### config.mk
export PLATFORM = ihp-sg13g2
export DESIGN_NAME = alu_exec_unit
export DESIGN_NICKNAME = d
export VERILOG_FILES = /design/src/rtl/alu_exec_unit_pkg.sv /design/src/rtl/alu_core.sv /design/src/rtl/alu_ctl_decode.sv /design/src/rtl/word_adder.sv /design/src/rtl/alu_exec_unit.sv
export SDC_FILE = /design/constraint.sdc
export NUM_CORES = 1
export LEC_CHECK = 0
export BUFFER_PORTS_ARGS = -buffer_cell sg13g2_buf_2
export CAP_MARGIN = 20
export CORE_MARGIN = 30
export CORE_UTILIZATION = 54
export DETAILED_ROUTE_END_ITERATION = 8
export GPL_ROUTABILITY_DRIVEN = 1
export GPL_TIMING_DRIVEN = 0
export PLACE_DENSITY = 0.81
export SLEW_MARGIN = 0
export SYNTH_ARGS = -nofsm -noshare
export SYNTH_HDL_FRONTEND = slang
export SYNTH_SLANG_ARGS = --single-unit
### constraint.sdc
create_clock -name clk -period 7.75 [get_ports clk]
set_input_delay 0.3875 -clock clk [delete_from_list [all_inputs] [get_ports clk]]
set_output_delay 0.3875 -clock clk [all_outputs]
set_load 0.005 [all_outputs]
### src/rtl/alu_exec_unit_pkg.sv
// rtl/alu_exec_unit_pkg.sv - shared ALU operation codes, control codes and PC step
package alu_exec_unit_pkg;

    localparam logic [5:0] FUNCT_ADD  = 6'h20;
    localparam logic [5:0] FUNCT_ADDU = 6'h21;
    localparam logic [5:0] FUNCT_SUB  = 6'h22;
    localparam logic [5:0] FUNCT_SUBU = 6'h23;
    localparam logic [5:0] FUNCT_AND  = 6'h24;
    localparam logic [5:0] FUNCT_OR   = 6'h25;
    localparam logic [5:0] FUNCT_XOR  = 6'h26;
    localparam logic [5:0] FUNCT_NOR  = 6'h27;
    localparam logic [5:0] FUNCT_SLT  = 6'h2A;
    localparam logic [5:0] FUNCT_SLTU = 6'h2B;

    localparam logic [3:0] ALU_AND  = 4'b0000;
    localparam logic [3:0] ALU_OR   = 4'b0001;
    localparam logic [3:0] ALU_ADD  = 4'b0010;
    localparam logic [3:0] ALU_XOR  = 4'b0011;
    localparam logic [3:0] ALU_SUB  = 4'b0110;
    localparam logic [3:0] ALU_SLT  = 4'b0111;
    localparam logic [3:0] ALU_SLTU = 4'b1000;
    localparam logic [3:0] ALU_NOR  = 4'b1100;

    localparam int unsigned PC_STEP = 4;

endpackage

### src/rtl/alu_core.sv
// rtl/alu_core.sv - combinational ALU with zero, signed-overflow and carry flags
module alu_core
    import alu_exec_unit_pkg::*;
#(
    parameter int WIDTH = 32
) (
    input  logic [3:0]       alu_ctl,
    input  logic [WIDTH-1:0] a,
    input  logic [WIDTH-1:0] b,
    input  logic             cin,
    output logic [WIDTH-1:0] res,
    output logic             zero,
    output logic             ovf,
    output logic             cout
);

    logic [WIDTH:0] sum_add;
    logic [WIDTH:0] sum_sub;
    logic           signed_lt;

    assign sum_add = {1'b0, a} + {1'b0, b} + {{WIDTH{1'b0}}, cin};
    assign sum_sub = {1'b0, a} + {1'b0, ~b} + {{WIDTH{1'b0}}, 1'b1};

    // Differing signs decide directly, so an overflowing a-b never corrupts SLT.
    assign signed_lt = (a[WIDTH-1] != b[WIDTH-1]) ? a[WIDTH-1] : sum_sub[WIDTH-1];

    always_comb begin
        res  = '0;
        ovf  = 1'b0;
        cout = 1'b0;
        case (alu_ctl)
            ALU_ADD: begin
                res  = sum_add[WIDTH-1:0];
                cout = sum_add[WIDTH];
                ovf  = (a[WIDTH-1] == b[WIDTH-1]) && (sum_add[WIDTH-1] != a[WIDTH-1]);
            end
            ALU_SUB: begin
                res  = sum_sub[WIDTH-1:0];
                cout = sum_sub[WIDTH];
                ovf  = (a[WIDTH-1] != b[WIDTH-1]) && (sum_sub[WIDTH-1] != a[WIDTH-1]);
            end
            ALU_AND:  res = a & b;
            ALU_OR:   res = a | b;
            ALU_XOR:  res = a ^ b;
            ALU_NOR:  res = ~(a | b);
            ALU_SLT:  res = {{(WIDTH-1){1'b0}}, signed_lt};
            ALU_SLTU: res = {{(WIDTH-1){1'b0}}, ~sum_sub[WIDTH]};
            default: begin
                res  = '0;
                ovf  = 1'b0;
                cout = 1'b0;
            end
        endcase
    end

    assign zero = ~|res;

endmodule

### src/rtl/alu_ctl_decode.sv
// rtl/alu_ctl_decode.sv - maps funct-style alu_op to the 4-bit ALU control code
module alu_ctl_decode
    import alu_exec_unit_pkg::*;
(
    input  logic [5:0] alu_op,
    output logic [3:0] alu_ctl
);

    // Unlisted ops fall back to ADD so lw/sw address generation needs no special code.
    always_comb begin
        alu_ctl = ALU_ADD;
        case (alu_op)
            FUNCT_ADD, FUNCT_ADDU: alu_ctl = ALU_ADD;
            FUNCT_SUB, FUNCT_SUBU: alu_ctl = ALU_SUB;
            FUNCT_AND:             alu_ctl = ALU_AND;
            FUNCT_OR:              alu_ctl = ALU_OR;
            FUNCT_XOR:             alu_ctl = ALU_XOR;
            FUNCT_NOR:             alu_ctl = ALU_NOR;
            FUNCT_SLT:             alu_ctl = ALU_SLT;
            FUNCT_SLTU:            alu_ctl = ALU_SLTU;
            default:               alu_ctl = ALU_ADD;
        endcase
    end

endmodule

### src/rtl/word_adder.sv
// rtl/word_adder.sv - modulo 2^WIDTH adder with no carry output
module word_adder #(
    parameter int WIDTH = 32
) (
    input  logic [WIDTH-1:0] x,
    input  logic [WIDTH-1:0] y,
    output logic [WIDTH-1:0] sum
);

    assign sum = x + y;

endmodule

### src/rtl/alu_exec_unit.sv
// rtl/alu_exec_unit.sv - execute stage: ALU decode/evaluate, PC adders, debug result register
module alu_exec_unit #(
    parameter int          WIDTH   = 32,
    parameter int unsigned PC_STEP = alu_exec_unit_pkg::PC_STEP
) (
    input  logic             clk,
    input  logic             reset,
    input  logic [5:0]       alu_op,
    input  logic [WIDTH-1:0] a,
    input  logic [WIDTH-1:0] b,
    input  logic             cin,
    input  logic [WIDTH-1:0] pc,
    input  logic [WIDTH-1:0] br_offset,
    output logic [3:0]       alu_ctl,
    output logic [WIDTH-1:0] alu_res,
    output logic             zero,
    output logic             ovf,
    output logic             cout,
    output logic [WIDTH-1:0] pc_plus4,
    output logic [WIDTH-1:0] br_target,
    output logic [WIDTH-1:0] res_q,
    output logic [2:0]       flags_q
);

    localparam logic [WIDTH-1:0] STEP = WIDTH'(PC_STEP);

    alu_ctl_decode u_decode (
        .alu_op  (alu_op),
        .alu_ctl (alu_ctl)
    );

    alu_core #(.WIDTH(WIDTH)) u_alu (
        .alu_ctl (alu_ctl),
        .a       (a),
        .b       (b),
        .cin     (cin),
        .res     (alu_res),
        .zero    (zero),
        .ovf     (ovf),
        .cout    (cout)
    );

    word_adder #(.WIDTH(WIDTH)) u_pc_add (
        .x   (pc),
        .y   (STEP),
        .sum (pc_plus4)
    );

    word_adder #(.WIDTH(WIDTH)) u_br_add (
        .x   (pc_plus4),
        .y   (br_offset),
        .sum (br_target)
    );

    always_ff @(posedge clk or posedge reset) begin
        if (reset) begin
            res_q   <= '0;
            flags_q <= 3'b000;
        end else begin
            res_q   <= alu_res;
            flags_q <= {zero, ovf, cout};
        end
    end

endmodule

### Word-level counts from Yosys, hierarchy flattened

Cells that the tools add are included.

* logic and storage cells: 44
* register bits after elaboration: 35
* output and inout port bits: 138

* muxes and demuxes: 5
* $add $sub $neg: 6
* reduce and logical (&&, ||, !) cells: 6
* equality and inequality tests: 19
* bitwise operators: 6

Operators by type and width (count)
* $pmux W32 S8: 1
* $add A32 B32 Y33: 2
* $not A32 Y32: 2
* $eq A6 B6 Y1 const B: 8
* $add A33 B1 Y33: 1
* $add A33 B1 Y33 const B: 1
* $add A32 B3 Y32 const B: 1
* $add A32 B32 Y32: 1
* $and A32 B32 Y32: 1
* $or A32 B32 Y32: 1
* $reduce_or A32 Y1: 1
* $xor A32 B32 Y32: 1
* $pmux W4 S7: 1
* $eq A4 B2 Y1 const B: 2
* $eq A4 B3 Y1 const B: 2
* $eq A4 B4 Y1 const B: 2
* $eq A4 B1 Y1 const B: 1
* $logic_not A4 Y1: 1
* $pmux W1 S2: 2
* $ne A1 B1 Y1: 3
* $logic_and A1 B1 Y1: 2
* $reduce_or A2 Y1: 1
* $eq A1 B1 Y1: 1
* $logic_not A1 Y1: 1
* other kinds (2): 2

### Depth between registers and ports, before layout

* depth in word-level cells: 7
* gate-level depth with buffers: 24
* mapped depth without buffers: 20

### Cells and area by module

From an unflattened synthesis, not the netlist that was laid out.

* cells, all modules: 1560
* area total of the unflattened synthesis: 16982.8 um2

By module, submodules not included
* alu_core: area an instance 10202.7 um2, times used 1, cells an instance 1031
* word_adder: area an instance 2440.2 um2, times used 2, cells an instance 238
* alu_exec_unit: area an instance 1736.4 um2, times used 1, cells an instance 38
* alu_ctl_decode: area an instance 163.3 um2, times used 1, cells an instance 15

### Worst setup path after synthesis

Ideal clock, no wire load.

* kind: input-to-output
* start point: input port b[0]
* end point: output port zero
* slack: 4.099 ns
* stages: 24
* required time: 7.363 ns
* arrival: 3.264 ns
* path through: buf_8 > o21ai_1 > a21o_2 > nand3_1 > a221oi_1 > o21ai_1 > a21oi_2 > o21ai_1 > a21o_1 > buf_4 > a221oi_1 > o21ai_1 > nand4_1 > nand4_1 > buf_2 > nor4_1 > nor4_2 > a221oi_1 > or4_1 > buf_4 > xor2_1 > a221oi_1 > o21ai_1 > nor4_2

* elaborated cells between the ends (all ways): 14

RTL lines
* start: declaration: line alu_exec_unit.sv:10 `input logic [WIDTH-1:0] b,`
* $not A32 Y32: line alu_core.sv:22 `assign sum_sub = {1'b0, a} + {1'b0, ~b} + {{WIDTH{1'b0}}, 1'b1};`
* $add A32 B32 Y33: line alu_core.sv:22
* $add A33 B1 Y33: line alu_core.sv:22
* $pmux W32 S8 (*): line alu_core.sv:31 `case (alu_ctl)`
* via alu_res[31]: line alu_exec_unit.sv:15 `output logic [WIDTH-1:0] alu_res,`
* $reduce_or A32 Y1 (*): line alu_core.sv:56 `assign zero = ~|res;`
* $logic_not A1 Y1 (*): line alu_core.sv:56
* end: declaration: line alu_exec_unit.sv:16 `output logic zero,`

Mark *: on every way through the listed nets, which the timed path passes. The rest lies on a longest branch.

### Final worst setup path

* start point: input port cin
* end point: output port zero

* longest elaborated chain between the ends: 4

RTL lines
* start: declaration: line alu_exec_unit.sv:11 `input logic cin,`
* $add A33 B1 Y33: line alu_core.sv:21 `assign sum_add = {1'b0, a} + {1'b0, b} + {{WIDTH{1'b0}}, cin};`
* $pmux W32 S8: line alu_core.sv:31
* $reduce_or A32 Y1: line alu_core.sv:56
* $logic_not A1 Y1: line alu_core.sv:56

Every way passes these cells.

==> summary.md <==
| Metric | Value |
|---|---|
| Status | finished, final reports clean |
| Tot Pwr | 0.000885 W |
| Final GP Congestion | 0.601 |
| Die width | 222 um |
| Tcrit/Tclk final | 0.584 |
| Post-CTS Setup Bufs | 0 |
| # setup viols final | 0 |
| Root Driver | buf_8 |
| Yosys cell types | 34 |
| Lkg Pwr | 645 nW |
| Critical path launch point type | input pin |
| Syn Inst Count | 1,324 |
| Tap cells | 0 |
| Routed wire length | 44,200 um |
| Layout cell share with drive strength beyond 1 | 0.158 |
| Yosys Warn Count | 1 |
| GRT overflow | 0 |
| CTS Hold Bufs | 0 |
| Max Freq | 221 MHz |
| Setup slack after layout | 3.22 ns |
| Clock tree buffer depth | 2 |
| Die Height | 222 um |
| Final max-slew violation count | 0 |
| Max Cap Viol | 0 |
| CP Class | in2out |
| Max IR drop VDD | 0.00129 V |
| Total number of vias | 10,200 |
| First DRT Iteration DRCs | 827 |
| Final Hold Viols | 0 |
| Drt wl/cell | 27.8 um |
| Tmin final | 4.53 ns |
| Worst-path clk slew | 0.03 ns |
| Sequential area share after synthesis | 0.121 |
| Core Rows | 42 |
| Number of inserted diodes | 0 |
| Hold WS | 0.490 ns |
| Slew @ Worst Pin | 0.462 ns |
| Post-cts resize count | 0 |
| Hold Crit Class | in2reg |
| Pwr dens | 53.2 nW/um^2 |
| Initial antenna violation count | 0 |
| Core ar. | 25,700 um^2 |
| Max FO, Critical Path | 6 |
| CTS tree | done |
| ANT nets after route | 0 |
| Syn_area_per_cell | 10.7 um^2 |
| Synth-to-Final Area Change | 17.1% |
| Critical Path RT | 7.36 ns |
| RSZ-0062 raised after global routing | false |
| Die area | 49,400 um^2 |
| Pre-CTS setup slack | 3.30 ns |
| Setup TNS | 0 ns |
| Number of vias per cell | 6.41 |
| Normalized max-slew margin | 0.816 |
| Gr usage total | 0.113 |
| H-tree depth | 3 |
| Largest net degree at the start of global routing | 9 |
| Area after DPL | 16,400 um^2 |
| Flops & latches, synth | 35 |
| Port bufs | 200 |
| Num ports | 275 |
| Num Clock Sinks | 35 |
| Initial Util | 0.554 |
| Post-layout net count | 1,724 |
| Max-fanout violation count | 0 |
| First-pass GRT wire length | 64,900 um |
| Post-synth net total | 1,461 |
| Critical path endpoint category | output pin |
| Mapped cell area | 14,200 um^2 |
| Design Area, Final | 16,600 um^2 |
| Number of CTS-inserted buffers | 9 |
| Vias in the first global route | 9,455 |
| Hpwl dp | 38,000 um |
| Crit path DAT | 4.14 ns |
| First-pass iteration count of the detailed router | 5 |
| Residual DRC | 0 |
-- power breakdown --
part           switching [W]  internal, W
Combinational       0.000258     0.000193
Sequential        0.00000502     0.000286
Clock              0.0000552    0.0000871
-- cell usage in the layout, fill, tap and decap left out, types with 14 or more instances in the layout --
| cell type | synthesis | layout |
|---|---|---|
| nand2b_1 | 35 | 35 |
| xor2_1 | 47 | 47 |
| and2_1 | 28 | 28 |
| a221oi_1 | 52 | 52 |
| nor2b_1 | 29 | 29 |
| buf_1 | 102 | 154 |
| nor4_1 | 14 | 14 |
| xnor2_1 | 104 | 104 |
| a22oi_1 | 20 | 20 |
| nand2_1 | 142 | 142 |
| inv_1 | 84 | 89 |
| and3_1 | 15 | 15 |
| buf_8 | 5 | 14 |
| nand3_1 | 50 | 50 |
| nand4_1 | 24 | 24 |
| or2_1 | 19 | 19 |
| nor2_1 | 121 | 121 |
| a21oi_1 | 95 | 95 |
| buf_2 | 12 | 212 |
| o21ai_1 | 171 | 171 |
| nor3_1 | 32 | 32 |
| a21o_1 | 32 | 32 |
| dfrbpq_1 | 35 | 35 |
-- Yosys cell counts --
cell type | n | area [um^2]
a21o_1 | 32 | 406
a21o_2 | 1 | 14.5
a21oi_1 | 95 | 862
a21oi_2 | 6 | 87.1
a221oi_1 | 52 | 755
a22oi_1 | 20 | 217
and2_1 | 28 | 254
and3_1 | 15 | 191
and4_1 | 7 | 102
buf_1 | 102 | 740
buf_2 | 12 | 109
buf_4 | 7 | 102
buf_8 | 5 | 118
dfrbpq_1 | 35 | 1710
inv_1 | 84 | 457
mux2_1 | 5 | 90.7
nand2_1 | 142 | 1030
nand2b_1 | 35 | 318
nand3_1 | 50 | 454
nand3b_1 | 6 | 76.2
nand4_1 | 24 | 261
nor2_1 | 121 | 878
nor2_2 | 4 | 43.5
nor2b_1 | 29 | 263
nor3_1 | 32 | 290
nor3_2 | 2 | 32.7
nor4_1 | 14 | 152
nor4_2 | 5 | 109
o21ai_1 | 171 | 1550
or2_1 | 19 | 172
or3_1 | 8 | 102
or4_1 | 5 | 72.6
xnor2_1 | 104 | 1510
xor2_1 | 47 | 682
-- worst paths after layout --
kind | from | endpoint | slack (ns) | cells after the start
min | a[31] | flags_q[1] | 0.49 | 2
min in group asynchronous | reset | res_q[23] | 0.72 | 4
max | cin | zero | 3.22 | 25
max in group asynchronous | reset | res_q[15] | 6.76 | 5
-- layer usage --
metal | wire length [um] | track usage | up-vias
Metal5 | 117 | 0.000569 | -
Metal4 | 2690 | 0.00338 | 6
Metal3 | 19400 | 0.177 | 428
Metal2 | 22000 | 0.283 | 4683
Metal1 | - | - | 5077
-- state kept, by name, indices dropped and copies added (netlist names) --
name	count
res_q	32
flags_q	3
-- cell type report --
cell class                      count  area, um^2
Buffer                            126        1070
Clock buffer                        9         212
Clock inverter                      5        27.2
Fill cell                        1467        9030
Inverter                           84         457
Multi-Input combinational cell   1079       11000
Sequential cell                    35        1710
Timing Repair Buffer              252        2190
-- kinds of logic (layout without fill, tap and decap cells) --
logic type	after synthesis	count (layout)	share of synthesized area
compound gates	377	377	0.274
xor+xnor	151	151	0.154
buf+inv	210	476	0.107
flops	35	35	0.121
mux	5	5	0.00638
simple gates	546	546	0.338
-- worst max-delay path: stages --
cell,delay (ns)
buf_2,0.07
o21ai_1,0.15
a21o_2,0.16
nand3_1,0.11
a221oi_1,0.30
o21ai_1,0.16
a21oi_2,0.15
o21ai_1,0.13
a21o_1,0.14
buf_4,0.09
a221oi_1,0.23
o21ai_1,0.21
nand4_1,0.09
nand4_1,0.13
buf_2,0.12
nor4_1,0.20
nor4_2,0.12
a221oi_1,0.19
or4_1,0.14
buf_4,0.10
xor2_1,0.07
a221oi_1,0.18
o21ai_1,0.13
nor4_2,0.22
buf_2,0.14
-- through the flow --
stage	std cells	util
global placement	1524	0.624
detailed placement	1576	0.639
finish	1590	0.648
floorplan	1324	-
global route	1590	0.648
CTS	1590	0.648
Power figures use the tool's default switching activity.
